--- src/rtl/dword_add_seq.sv ---
// -----------------------------------------------------------------------------
// dword_add_seq
//   32-bit add/subtract built from a single 16-bit adder slice that is
//   time-shared over two cycles (low half, then high half with the low carry
//   chained in). Subtract is A + ~B + 1. Operands are captured on start, so
//   the inputs may change freely while an operation is in flight.
//
// Ports
//   clk       in   system clock, rising edge
//   reset     in   asynchronous, active-high reset
//   start     in   request pulse, sampled only in IDLE
//   op        in   0 = add, 1 = subtract (A - B)
//   a_in      in   operand A [31:0]
//   b_in      in   operand B [31:0]
//   flag_clr  in   synchronous clear of Z/N/C/V (result untouched)
//   busy      out  high in LO, HI and DONE
//   done      out  one-cycle completion pulse (DONE state)
//   result    out  last completed result [31:0]
//   z_flag    out  result == 0
//   n_flag    out  result[31]
//   c_flag    out  carry out of bit 31 (for subtract: 1 = no borrow)
//   v_flag    out  signed overflow
// -----------------------------------------------------------------------------
module dword_add_seq (
  input  logic        clk,
  input  logic        reset,
  input  logic        start,
  input  logic        op,
  input  logic [31:0] a_in,
  input  logic [31:0] b_in,
  input  logic        flag_clr,
  output logic        busy,
  output logic        done,
  output logic [31:0] result,
  output logic        z_flag,
  output logic        n_flag,
  output logic        c_flag,
  output logic        v_flag
);

  typedef enum logic [1:0] {
    S_IDLE = 2'd0,
    S_LO   = 2'd1,
    S_HI   = 2'd2,
    S_DONE = 2'd3
  } state_t;

  state_t      r_state;
  state_t      w_next_state;

  logic [31:0] r_a;
  logic [31:0] r_b;
  logic        r_op;
  logic [15:0] r_lo_sum;
  logic        r_lo_carry;

  logic [31:0] r_result;
  logic        r_z;
  logic        r_n;
  logic        r_c;
  logic        r_v;

  logic [31:0] w_b_eff;       // B' : B inverted for subtract
  logic [15:0] w_slice_a;
  logic [15:0] w_slice_b;
  logic        w_slice_cin;
  logic [16:0] w_slice_sum;
  logic [31:0] w_full_result;

  assign w_b_eff = r_b ^ {32{r_op}};

  // Operand mux for the shared slice: low halves with carry-in = op (the +1
  // of two's-complement subtract), high halves with the stored low carry.
  always_comb begin
    // NOTE: every always_comb output gets a default first so no path can
    // leave it unassigned, which would infer a latch.
    w_slice_a   = r_a[15:0];
    w_slice_b   = w_b_eff[15:0];
    w_slice_cin = r_op;
    if (r_state == S_HI) begin
      w_slice_a   = r_a[31:16];
      w_slice_b   = w_b_eff[31:16];
      w_slice_cin = r_lo_carry;
    end
  end

  assign w_slice_sum   = {1'b0, w_slice_a} + {1'b0, w_slice_b} + {16'd0, w_slice_cin};
  assign w_full_result = {w_slice_sum[15:0], r_lo_sum};

  // Next-state logic; start outside IDLE is simply not looked at.
  always_comb begin
    w_next_state = r_state;
    case (r_state)
      S_IDLE: if (start) w_next_state = S_LO;
      S_LO:   w_next_state = S_HI;
      S_HI:   w_next_state = S_DONE;
      S_DONE: w_next_state = S_IDLE;
      default: w_next_state = S_IDLE;
    endcase
  end

  // NOTE: sequential state uses non-blocking assignments so every register
  // samples the pre-edge values, independent of statement order.
  always_ff @(posedge clk or posedge reset) begin
    if (reset) begin
      r_state <= S_IDLE;
    end else begin
      r_state <= w_next_state;
    end
  end

  // Operand capture and low-slice storage. These are all small registers, so
  // they are reset too, leaving no stale operand visible after an abort.
  always_ff @(posedge clk or posedge reset) begin
    if (reset) begin
      r_a        <= '0;
      r_b        <= '0;
      r_op       <= 1'b0;
      r_lo_sum   <= '0;
      r_lo_carry <= 1'b0;
    end else begin
      if (r_state == S_IDLE && start) begin
        r_a  <= a_in;
        r_b  <= b_in;
        r_op <= op;
      end
      if (r_state == S_LO) begin
        r_lo_sum   <= w_slice_sum[15:0];
        r_lo_carry <= w_slice_sum[16];
      end
    end
  end

  // Result and flags. The HI->DONE update is checked first so a coincident
  // flag_clr loses to the fresh flags of the completing operation.
  always_ff @(posedge clk or posedge reset) begin
    if (reset) begin
      r_result <= '0;
      r_z      <= 1'b1;
      r_n      <= 1'b0;
      r_c      <= 1'b0;
      r_v      <= 1'b0;
    end else if (r_state == S_HI) begin
      r_result <= w_full_result;
      r_z      <= (w_full_result == 32'd0);
      r_n      <= w_slice_sum[15];
      r_c      <= w_slice_sum[16];
      // Overflow: both addends share a sign and the sum's sign differs.
      r_v      <= (r_a[31] == w_b_eff[31]) && (w_slice_sum[15] != r_a[31]);
    end else if (flag_clr) begin
      r_z <= 1'b0;
      r_n <= 1'b0;
      r_c <= 1'b0;
      r_v <= 1'b0;
    end
  end

  assign busy   = (r_state != S_IDLE);
  assign done   = (r_state == S_DONE);
  assign result = r_result;
  assign z_flag = r_z;
  assign n_flag = r_n;
  assign c_flag = r_c;
  assign v_flag = r_v;

endmodule

--- config.mk ---
export PLATFORM = ihp-sg13g2
export DESIGN_NAME = dword_add_seq
export DESIGN_NICKNAME = d
export VERILOG_FILES = /design/src/rtl/dword_add_seq.sv
export SDC_FILE = /design/constraint.sdc
export NUM_CORES = 1
export LEC_CHECK = 0
export CELL_PAD_IN_SITES_DETAIL_PLACEMENT = 1
export CELL_PAD_IN_SITES_GLOBAL_PLACEMENT = 1
export CORE_MARGIN = 22
export CORE_UTILIZATION = 44
export DETAILED_ROUTE_END_ITERATION = 7
export DONT_BUFFER_PORTS = 1
export GPL_ROUTABILITY_DRIVEN = 0
export GPL_TIMING_DRIVEN = 0
export PLACE_DENSITY = 0.72
export RECOVER_POWER = 100
export SLEW_MARGIN = 25
export SYNTH_ARGS = -nofsm -noshare
export SYNTH_HDL_FRONTEND = slang
export SYNTH_SLANG_ARGS = --single-unit
--- constraint.sdc ---
create_clock -name clk -period 4.3 [get_ports clk]
set_input_delay 0.43 -clock clk [delete_from_list [all_inputs] [get_ports clk]]
set_output_delay 0.43 -clock clk [all_outputs]
set_load 0.01 [all_outputs]
==> impl_metrics.env, run 1 <==
export IMPL_synth_cells=587
export IMPL_insertion_delay_ns=0.37
export IMPL_cts_num_sinks=120
export IMPL_holdCritPathClass="in -> reg"
export IMPL_area_fraction_of_the_dominant_cell_type_after_synthesis=0.512
export IMPL_syn_nets=656
export IMPL_wl_microns=26300
export IMPL_path_cells="nor2b_1 -> buf_1 -> buf_1 -> buf_1 -> buf_1 -> a21oi_1 -> a22oi_1 -> o21ai_1 -> a221oi_1 -> dlygate4sd2_1 -> buf_1 -> o21ai_1 -> buf_1 -> a21oi_1 -> nand2b_1 -> xnor2_1 -> mux2_1 -> o21ai_1"
export IMPL_place_detailed_hpwl_microns=20700
export IMPL_clk_pin_slew_ns=0.02
export IMPL_critical_path_slowest_cell="xnor2_1"
export IMPL_worst_path_max_fanout=8
export IMPL_post_dp_cell_area_sq_um=11800
export IMPL_multiInputGateArea_sq_um=5090
export IMPL_routed_wl_metal3_microns=11800
export IMPL_critical_path_max_stage_delay_ns=0.26
export IMPL_grt_usage=0.0845
export IMPL_route_detailed_vias_per_inst=6.68
export IMPL_tritoncts_buffer_count=49
export IMPL_detailroute_wirelength_metal4_microns=731
export IMPL_wl_per_cell_microns=38.0
export IMPL_clock_skew_final_ns=0.00541
export IMPL_design_die_area_sq_um=42200
export IMPL_maxCapViolations=0
export IMPL_root_buffer="buf_8"
export IMPL_post_cts_repair_setup_buffers=0
export IMPL_tritoncts="done"
export IMPL_diodes=0
export IMPL_layout_worst_path_cycle_share=0.772
export IMPL_synth_top_area_cell="dfrbpq_1"
export IMPL_worst_setup_path_type="reg -> reg"
export IMPL_post_route_drc_violation_count=0
export IMPL_seqCellArea_sq_um=5880
export IMPL_total_congestion_overflow=0
export IMPL_maximum_achievable_frequency_mhz=301
export IMPL_fillCellCount=1587
export IMPL_min_period_ns=3.32
export IMPL_core_area_sq_um=25600
export IMPL_pre_cts_slack_ns=1.13
export IMPL_global_route_wire_length_before_repair_microns=39200
export IMPL_outcome="finished with violations"
export IMPL_yosysSeqAreaShare=0.512
export IMPL_floorplan_tapcells=0
export IMPL_io_pins=107
export IMPL_worst_slew_pin_transition_ns=0.366
export IMPL_failed_checks="fanout limit"
export IMPL_grt_max_degree=17
export IMPL_floorplan_initialDensity=0.448
export IMPL_cts_hold_buf=0
export IMPL_slew_viol_final=0
export IMPL_setup_slack_ns=0.981
export IMPL_nets=754
export IMPL_area_of_all_placed_cells_without_fillers_sq_um=13300
export IMPL_critical_path_arrival_ns=3.55
export IMPL_data_required_critical_path_ns=4.53
export IMPL_grt_pass1_vias=5119
export IMPL_post_synth_num_cell_types=39
export IMPL_synth_seq_cells=120
export IMPL_rsz0062_at_grt="false"
export IMPL_drt_pass1_iterations=4
export IMPL_dieHeight_microns=206
export IMPL_metal2Wirelength_microns=13800
export IMPL_cts_resized=0
export IMPL_post_route_cells_drive_above_1_share=0.0955
export IMPL_critPathMostFrequentCell="buf_1"
export IMPL_num_vias=4618
export IMPL_flow_area_growth_from_synthesis_pct=15.8
export IMPL_relSlewSlack=0.854
export IMPL_htree_levels=5
export IMPL_hold_violations=0
export IMPL_detail_route_antenna_nets=0
export IMPL_rows=42
export IMPL_largest_cells_by_area_after_synthesis="dfrbpq_1 (51%), mux2_1 (17%), o21ai_1 (4.2%), nand2_1 (3.4%), xnor2_1 (3.0%)"
export IMPL_endpoint_type_of_the_worst_setup_path="flip-flop"
export IMPL_final_setup_tns_ns=0
export IMPL_antenna_found_initial=0
export IMPL_pins_over_their_fanout_limit=1
export IMPL_setup_viol=0
export IMPL_io_buffer_count=0
export IMPL_synthesized_cell_area_sq_um=11500
export IMPL_die_x_microns=206
export IMPL_start_kind="flip-flop"
export IMPL_clock_path_buffers=3
export IMPL_yosys_warnings=1
export IMPL_post_synth_cell_area_avg_sq_um=19.6
export IMPL_initialDrtViolationCount=194
export IMPL_synth_top_flop_cell="dfrbpq_1"
cells by family after synthesis:
kind of cell    synth area share
compound gates            0.0751
mux                        0.174
simple gates               0.135
xor+xnor                  0.0594
buf+inv                   0.0433
flops                      0.512
routing by layer:
| metal | vias up | share of wire | track usage |
|---|---|---|---|
| Metal5 | - | 0 | 0 |
| Metal4 | 0 | 0.028 | 0.00232 |
| Metal3 | 80 | 0.45 | 0.136 |
| Metal2 | 2165 | 0.52 | 0.209 |
| Metal1 | 2373 | - | - |
flip-flops by register name, summed over array words and instances (netlist names):
name and cells:
r_lo_sum 16, result 32, r_a 32, n_flag 1
r_b 32, c_flag 1, v_flag 1, r_lo_carry 1
z_flag 1, r_state 2, r_op 1
metrics by stage:
step / hold slack [ns] / util / cells
after floorplan: 0.270 / - / 587
after global placement: 0.289 / 0.448 / 587
after detailed placement: 0.292 / 0.462 / 634
after CTS: 0.171 / 0.522 / 691
after global routing: 0.161 / 0.519 / 691
final: 0.191 / 0.519 / 691
worst paths after layout:
check                                        startpoint                      end  slack, ns  depth (start not counted)
worst min register to register  r_lo_sum[4]$_DFFE_PP0P_  r_lo_sum[4]$_DFFE_PP0P_       0.30                          2
worst min-delay path                              start   r_state[0]$_DFFE_PP0P_       0.19                          2
worst max-delay path             r_state[1]$_DFFE_PP0P_       v_flag$_DFFE_PP0P_       0.98                         18
min in group asynchronous                         reset      r_a[17]$_DFFE_PP0P_       0.57                          2
worst max register to register   r_state[1]$_DFFE_PP0P_       v_flag$_DFFE_PP0P_       0.98                         18
max in group asynchronous                         reset   result[17]$_DFFE_PP0P_       3.05                          5
area by class of cell:
type                    count  area share
clock buffers              49       0.113
plain buffers              33      0.0257
flip-flops and latches    120       0.442
multi-input cells         418       0.383
clock inverters             8     0.00328
repair buffers             47      0.0257
inverters                  16     0.00655
worst max-delay path: cells and delay by family, from the launching register on:
family / cells / cell delay (ns)
AO/OA/AOI/OAI: 7 / 0.82
XOR/XNOR: 1 / 0.26
buffers and inverters: 7 / 1.31
flip-flops: 1 / 0.22
multiplexers: 1 / 0.22
AND/OR/NAND/NOR: 2 / 0.35
cell usage after synthesis, drive strengths merged, types with 7 or more instances:
library cell and number:
nand3 17, nand2 54, xnor2 24, nor2 24, and2 9, nor4 10, a21oi 24, buf 33
or2 7, inv 16, a21o 8, o21ai 53, nor3 11, nand2b 11, mux2 110, xor2 23
dfrbpq 120
cell usage in the layout, fill, tap and decap left out, types with 8 or more instances in the layout:
cell type and n:
dfrbpq_1 120, mux2_1 107, buf_1 75, nand2_1 53, o21ai_1 53, buf_8 34
xnor2_1 24, a21oi_1 24, inv_1 24, nor2_1 23, xor2_1 23, buf_16 18
nand3_1 17, nor3_1 11, nand2b_1 10, nor4_1 10, and2_1 9, a21o_1 8
Power of run 1 is not shown: default switching activity piles up to over one toggle a cycle in this logic, so the estimate is an artifact.
==> run 2: changes to the inputs <==
ABC_AREA = 1   (was not set)
PLACE_DENSITY = 0.73   (was 0.72)
clock period = 3.43 ns   (was 4.3 ns; I/O delays follow)
==> run 2 against run 1 <==
  * The run still ends with fanout limit unresolved
  * Flip-flop and latch count unchanged
  * Cell count down 3.8%
  * Synthesized cell count down 3.9%
==> impl_metrics.env, run 2 <==
export IMPL_outcome="finished with violations"
export IMPL_failed_checks="fanout limit"
export IMPL_data_required_critical_path_ns=3.68
export IMPL_floorplan_tapcells=0
export IMPL_worst_slew_pin_transition_ns=0.323
export IMPL_cts_hold_buf=0
export IMPL_htree_levels=5
export IMPL_setup_viol=0
export IMPL_clk_pin_slew_ns=0.03
export IMPL_synth_top_flop_cell="dfrbpq_1"
export IMPL_clock_path_buffers=3
export IMPL_grt_max_degree=17
export IMPL_worst_setup_path_type="reg -> reg"
export IMPL_worst_path_max_fanout=8
export IMPL_r2r_start="r_state[0]$_DFFE_PP0P_"
export IMPL_diodes=0
export IMPL_antenna_found_initial=0
export IMPL_synth_seq_cells=120
export IMPL_dieHeight_microns=199
export IMPL_maxCapViolations=0
export IMPL_tritoncts_buffer_count=49
export IMPL_layout_common_cells="dfrbpq_1 (120), nand2_1 (77), mux2_1 (74)"
export IMPL_fillCellCount=1454
export IMPL_post_synth_num_cell_types=27
export IMPL_area_of_all_placed_cells_without_fillers_sq_um=12300
export IMPL_maximum_achievable_frequency_mhz=327
export IMPL_place_detailed_hpwl_microns=18000
export IMPL_post_route_drc_violation_count=0
export IMPL_core_area_sq_um=23300
export IMPL_wl_microns=22900
export IMPL_drt_pass1_iterations=5
export IMPL_synth_cells=564
export IMPL_yosys_warnings=1
export IMPL_die_x_microns=199
export IMPL_design_die_area_sq_um=39400
export IMPL_critical_r2r_capture="z_flag$_DFFE_PP1P_"
export IMPL_synth_top_area_cell="dfrbpq_1"
export IMPL_total_congestion_overflow=0
export IMPL_post_route_cells_drive_above_1_share=0.105
export IMPL_pre_cts_slack_ns=0.000244
export IMPL_syn_nets=633
export IMPL_detail_route_antenna_nets=0
export IMPL_pins_over_their_fanout_limit=1
export IMPL_timing_critical_path_from="r_state[0]$_DFFE_PP0P_"
export IMPL_holdCritPathClass="in -> reg"
export IMPL_synthesized_cell_area_sq_um=10500
export IMPL_route_detailed_vias_per_inst=6.16
export IMPL_layout_worst_path_cycle_share=0.892
export IMPL_post_dp_cell_area_sq_um=10800
export IMPL_area_fraction_of_the_dominant_cell_type_after_synthesis=0.560
export IMPL_floorplan_initialDensity=0.451
export IMPL_yosys_cell_count_top_type="dfrbpq_1"
export IMPL_rows=40
export IMPL_placedCellCount=607
export IMPL_layout_commonest_cell="dfrbpq_1"
export IMPL_largest_cells_by_area_after_synthesis="dfrbpq_1 (56%), mux2_1 (13%), nand2_1 (5.0%), o21ai_1 (4.4%), xnor2_1 (3.3%)"
export IMPL_start_kind="flip-flop"
export IMPL_cts_num_sinks=120
export IMPL_num_vias=4095
export IMPL_insertion_delay_ns=0.37
export IMPL_yosysSeqAreaShare=0.560
export IMPL_tritoncts="done"
export IMPL_global_route_wire_length_before_repair_microns=34900
export IMPL_critical_path_arrival_ns=3.31
export IMPL_min_period_ns=3.06
export IMPL_final_setup_tns_ns=0
export IMPL_root_buffer="buf_8"
export IMPL_io_buffer_count=0
export IMPL_endpoint_type_of_the_worst_setup_path="flip-flop"
export IMPL_nets=728
export IMPL_grt_pass1_vias=4662
export IMPL_post_synth_cell_area_avg_sq_um=18.6
export IMPL_fin_cells=665
export IMPL_setup_slack_ns=0.370
export IMPL_clock_skew_final_ns=0.00819
export IMPL_synthTopCellsByCount="dfrbpq_1 (120), mux2_1 (74), nand2_1 (72)"
export IMPL_initialDrtViolationCount=176
export IMPL_hold_path_depth=2
export IMPL_grt_usage=0.0803
export IMPL_worst_r2r_path_depth=27
export IMPL_flow_area_growth_from_synthesis_pct=17.5
export IMPL_hold_violations=0
export IMPL_slew_viol_final=0
export IMPL_wl_per_cell_microns=34.4
export IMPL_relSlewSlack=0.871
export IMPL_worstSetupEndpoint="z_flag$_DFFE_PP1P_"
export IMPL_ff2ff_setup_slack_ns=0.37
export IMPL_rsz0062_at_grt="false"
export IMPL_io_pins=107
## run 2: cell count changes after synthesis, moves of 6 or more
cell and change:
xor2_1 -16, nand2b_1 +24, nor4_1 -8, nor3_1 -11, inv_1 +13, nand2_1 +19
a21o_1 -6, nand2_2 +12, and2_1 -9, mux2_1 -33, nor2_1 +23
## run 2: stage by stage
step | hold WS, ns | utilization
3_5_place_dp | 0.298 | 0.464
6_report | 0.0924 | 0.530
4_1_cts | 0.0727 | 0.531
5_1_grt | 0.0736 | 0.530
2_1_floorplan | 0.270 | -
3_3_place_gp | 0.292 | 0.451
## run 2: what timing repair did
item / CTS / global route
setup endpoints to repair: 0 / 11
gates resized for setup: 0 / 4
setup buffers: 0 / 0
## run 2: cell type report
type                       instances  area (sq um)  share of cell area
timing repair buffer              44           327              0.0265
clock buffer                      49          1500               0.122
sequential                       120          5880               0.476
buffer                            26           247              0.0200
multi-input combinational        387          4170               0.338
clock inverter                     8          43.5             0.00353
inverter                          31           169              0.0137
## run 2: critical path, cell delays in order, from the launching register on
cell and delay (ns):
dfrbpq_1 0.20, inv_1 0.07, nand2_2 0.10, buf_8 0.10, buf_1 0.14, buf_4 0.12, buf_2 0.12, buf_8 0.10
buf_1 0.14, buf_1 0.12, buf_2 0.10, buf_2 0.12, buf_4 0.10, buf_2 0.13, nor2_1 0.13, nand4_1 0.16
nor4_1 0.17, nand3b_1 0.13, nor2_1 0.08, nand2_1 0.07, nor2b_1 0.07, nand3_1 0.11, nor2_1 0.09, nand2_1 0.06
nor2_1 0.06, nand2_1 0.07, nor2b_2 0.06, nor2b_2 0.03
## run 2: per-layer routing
| layer | share of wire | vias up | global-route usage | routed length [microns] |
|---|---|---|---|---|
| Metal1 | - | 2167 | - | - |
| Metal2 | 0.55 | 1893 | 0.205 | 12700 |
| Metal3 | 0.44 | 35 | 0.125 | 9980 |
| Metal4 | 0.011 | 0 | 0.000794 | 256 |
| Metal5 | 0 | - | 0 | 0 |
## run 2: cells by family after synthesis
family / Yosys count / share of synthesized area
simple gates: 200 / 0.157
buf+inv: 57 / 0.0409
mux: 74 / 0.128
flops: 120 / 0.560
compound gates: 82 / 0.0720
xor+xnor: 31 / 0.0428
## run 2: how the worst min path moves through the flow
stage                              endpoint  slack, ns               startpoint
finish               r_state[0]$_DFFE_PP0P_       0.09                    start
floorplan               r_a[15]$_DFFE_PP0P_       0.27      r_a[15]$_DFFE_PP0P_
detailed placement  r_lo_sum[8]$_DFFE_PP0P_       0.30  r_lo_sum[8]$_DFFE_PP0P_
global route         r_state[0]$_DFFE_PP0P_       0.07                    start
CTS                  r_state[0]$_DFFE_PP0P_       0.07                    start
global placement     r_lo_carry$_DFFE_PP0P_       0.29   r_lo_carry$_DFFE_PP0P_
Power of run 2 is left out for the same reason.
==> run 3: changes to the inputs <==
ABC_CLOCK_PERIOD_IN_PS = 3430   (was not set)
CORE_UTILIZATION = 50   (was 44)
PLACE_DENSITY = 0.81   (was 0.73)
==> run 3 against run 2 <==
  * The run still ends with fanout limit unresolved
  * Clock-buffer cell count did not move
  * Flip-flop and latch count did not move
  * Die area fell by 9.4%
  * Via count rose by 3.6%
  * Routed wire length rose by 4.5%
  * Non-clock buffer count rose by 1
  * Global-route usage rose by 1.2 points
  * Utilization rose by 6.5 points
  * First-iteration DRC count rose by 11%
  * Cell count rose by 0.15%
  * Worst hold slack got worse by 0.0011 ns
==> impl_metrics.env, run 3 (same netlist as run 2, synthesis figures left out) <==
export IMPL_dieHeight_microns=189
export IMPL_outcome="finished with violations"
export IMPL_floorplan_tapcells=0
export IMPL_critical_path_arrival_ns=3.33
export IMPL_htree_levels=5
export IMPL_floorplan_initialDensity=0.506
export IMPL_endpoint_type_of_the_worst_setup_path="flip-flop"
export IMPL_detail_route_antenna_nets=0
export IMPL_drt_pass1_iterations=4
export IMPL_setup_viol=0
export IMPL_global_route_wire_length_before_repair_microns=36200
export IMPL_final_setup_tns_ns=0
export IMPL_root_buffer="buf_8"
export IMPL_clk_pin_slew_ns=0.02
export IMPL_hold_violations=0
export IMPL_tritoncts_buffer_count=49
export IMPL_num_vias=4242
export IMPL_antenna_found_initial=0
export IMPL_grt_usage=0.0921
export IMPL_worst_path_max_fanout=8
export IMPL_core_area_sq_um=20800
export IMPL_start_kind="flip-flop"
export IMPL_hold_worst_path_end="r_state[0]$_DFFE_PP0P_"
export IMPL_layout_worst_path_cycle_share=0.900
export IMPL_maxCapViolations=0
export IMPL_wl_microns=23900
export IMPL_grt_pass1_vias=4705
export IMPL_route_detailed_vias_per_inst=6.37
export IMPL_clock_path_buffers=3
export IMPL_layout_commonest_cell="dfrbpq_1"
export IMPL_data_required_critical_path_ns=3.68
export IMPL_pins_over_their_fanout_limit=1
export IMPL_rows=38
export IMPL_initialDrtViolationCount=195
export IMPL_rsz0062_at_grt="false"
export IMPL_maximum_achievable_frequency_mhz=324
export IMPL_fillCellCount=1244
export IMPL_io_pins=107
export IMPL_grt_max_degree=17
export IMPL_min_period_ns=3.09
export IMPL_r2r_start="r_state[0]$_DFFE_PP0P_"
export IMPL_worst_slew_pin_transition_ns=0.354
export IMPL_post_route_cells_drive_above_1_share=0.104
export IMPL_seqCellArea_sq_um=5880
export IMPL_io_buffer_count=0
export IMPL_holdCritPathClass="in -> reg"
export IMPL_total_congestion_overflow=0
export IMPL_slew_viol_final=0
export IMPL_worst_setup_path_type="reg -> reg"
export IMPL_hold_path_depth=2
export IMPL_worst_r2r_path_depth=25
export IMPL_cts_num_sinks=120
export IMPL_diodes=0
export IMPL_clock_skew_final_ns=0.00586
export IMPL_nets=729
export IMPL_post_route_drc_violation_count=0
export IMPL_multiInputGateArea_sq_um=4170
export IMPL_layout_common_cells="dfrbpq_1 (120), nand2_1 (78), mux2_1 (74)"
export IMPL_wl_per_cell_microns=35.9
export IMPL_place_detailed_hpwl_microns=17800
export IMPL_flow_area_growth_from_synthesis_pct=17.5
export IMPL_hp_start="start"
export IMPL_critical_r2r_capture="result[31]$_DFFE_PP0P_"
export IMPL_ff2ff_setup_slack_ns=0.34
export IMPL_tritoncts="done"
export IMPL_post_cts_repair_setup_buffers=0
export IMPL_relSlewSlack=0.859
export IMPL_insertion_delay_ns=0.37
export IMPL_design_die_area_sq_um=35700
export IMPL_die_x_microns=189
export IMPL_failed_checks="fanout limit"
-- run 3: cell count changes in the layout (fill, tap and decap cells not counted) --
cell | previous run | this run
buf_4 | 3 | 2
inv_1 | 39 | 38
nand2_1 | 77 | 78
inv_4 | 0 | 1
nand2_2 | 8 | 7
buf_1 | 59 | 61
-- run 3: worst max path at each step --
stage	cells past startpoint	from	end	slack [ns]
finish	25	r_state[0]$_DFFE_PP0P_	result[31]$_DFFE_PP0P_	0.34
detailed placement	25	r_state[0]$_DFFE_PP0P_	result[31]$_DFFE_PP0P_	0.01
global route	25	r_state[0]$_DFFE_PP0P_	result[31]$_DFFE_PP0P_	0.03
floorplan	1	reset	c_flag$_DFFE_PP0P_	0.82
CTS	25	r_state[0]$_DFFE_PP0P_	result[31]$_DFFE_PP0P_	0.10
global placement	1	reset	r_b[22]$_DFFE_PP0P_	0.14
-- run 3: metal layers --
layer	track usage	wire, microns
Metal5	0	0
Metal4	0.00163	320
Metal3	0.139	10200
Metal2	0.239	13400
-- run 3: area by class of cell --
| class | instances | share of cell area |
|---|---|---|
| clock inverter | 8 | 0.00353 |
| multi-input combinational | 387 | 0.338 |
| inverter | 31 | 0.0141 |
| clock buffer | 49 | 0.122 |
| timing repair buffer | 45 | 0.0271 |
| sequential | 120 | 0.476 |
| buffer | 26 | 0.0194 |
-- run 3: repair_timing --
action                                  4_1_cts  5_1_grt
hold endpoints to repair                      0        0
endpoints found under the setup margin        1        7
resized for setup                             1        3
hold buffers                                  0        0
pin swaps                                     0        0
gates cloned                                  0        0
-- run 3: stage by stage --
stage / cells / hold WS [ns] / utilization / worst slack, ns / area [sq um]
2_1_floorplan: 564 / 0.270 / - / 0.824 / 10500
3_3_place_gp: 564 / 0.292 / 0.506 / 0.141 / 10500
3_5_place_dp: 609 / 0.291 / 0.522 / 0.0115 / 10800
4_1_cts: 666 / 0.0739 / 0.597 / 0.102 / 12400
5_1_grt: 666 / 0.0664 / 0.595 / 0.0313 / 12300
6_report: 666 / 0.0912 / 0.595 / 0.343 / 12300
-- run 3: worst max-delay path, cell delays in order, from the launching register on --
cell and delay [ns]:
dfrbpq_1 0.23, inv_4 0.05, nand2_2 0.06, buf_8 0.09
buf_1 0.16, buf_1 0.15, buf_2 0.15, buf_8 0.10
buf_1 0.15, buf_1 0.14, buf_2 0.10, buf_2 0.14
buf_4 0.13, buf_2 0.15, buf_2 0.13, buf_2 0.15
o21ai_1 0.10, nor2_1 0.13, nand2b_1 0.12, nor2_1 0.05
nand2_2 0.04, nand2_1 0.07, nand2_1 0.09, nand2_2 0.08
nor2_1 0.12, a21o_1 0.10
Power of run 3 is left out for the same reason.
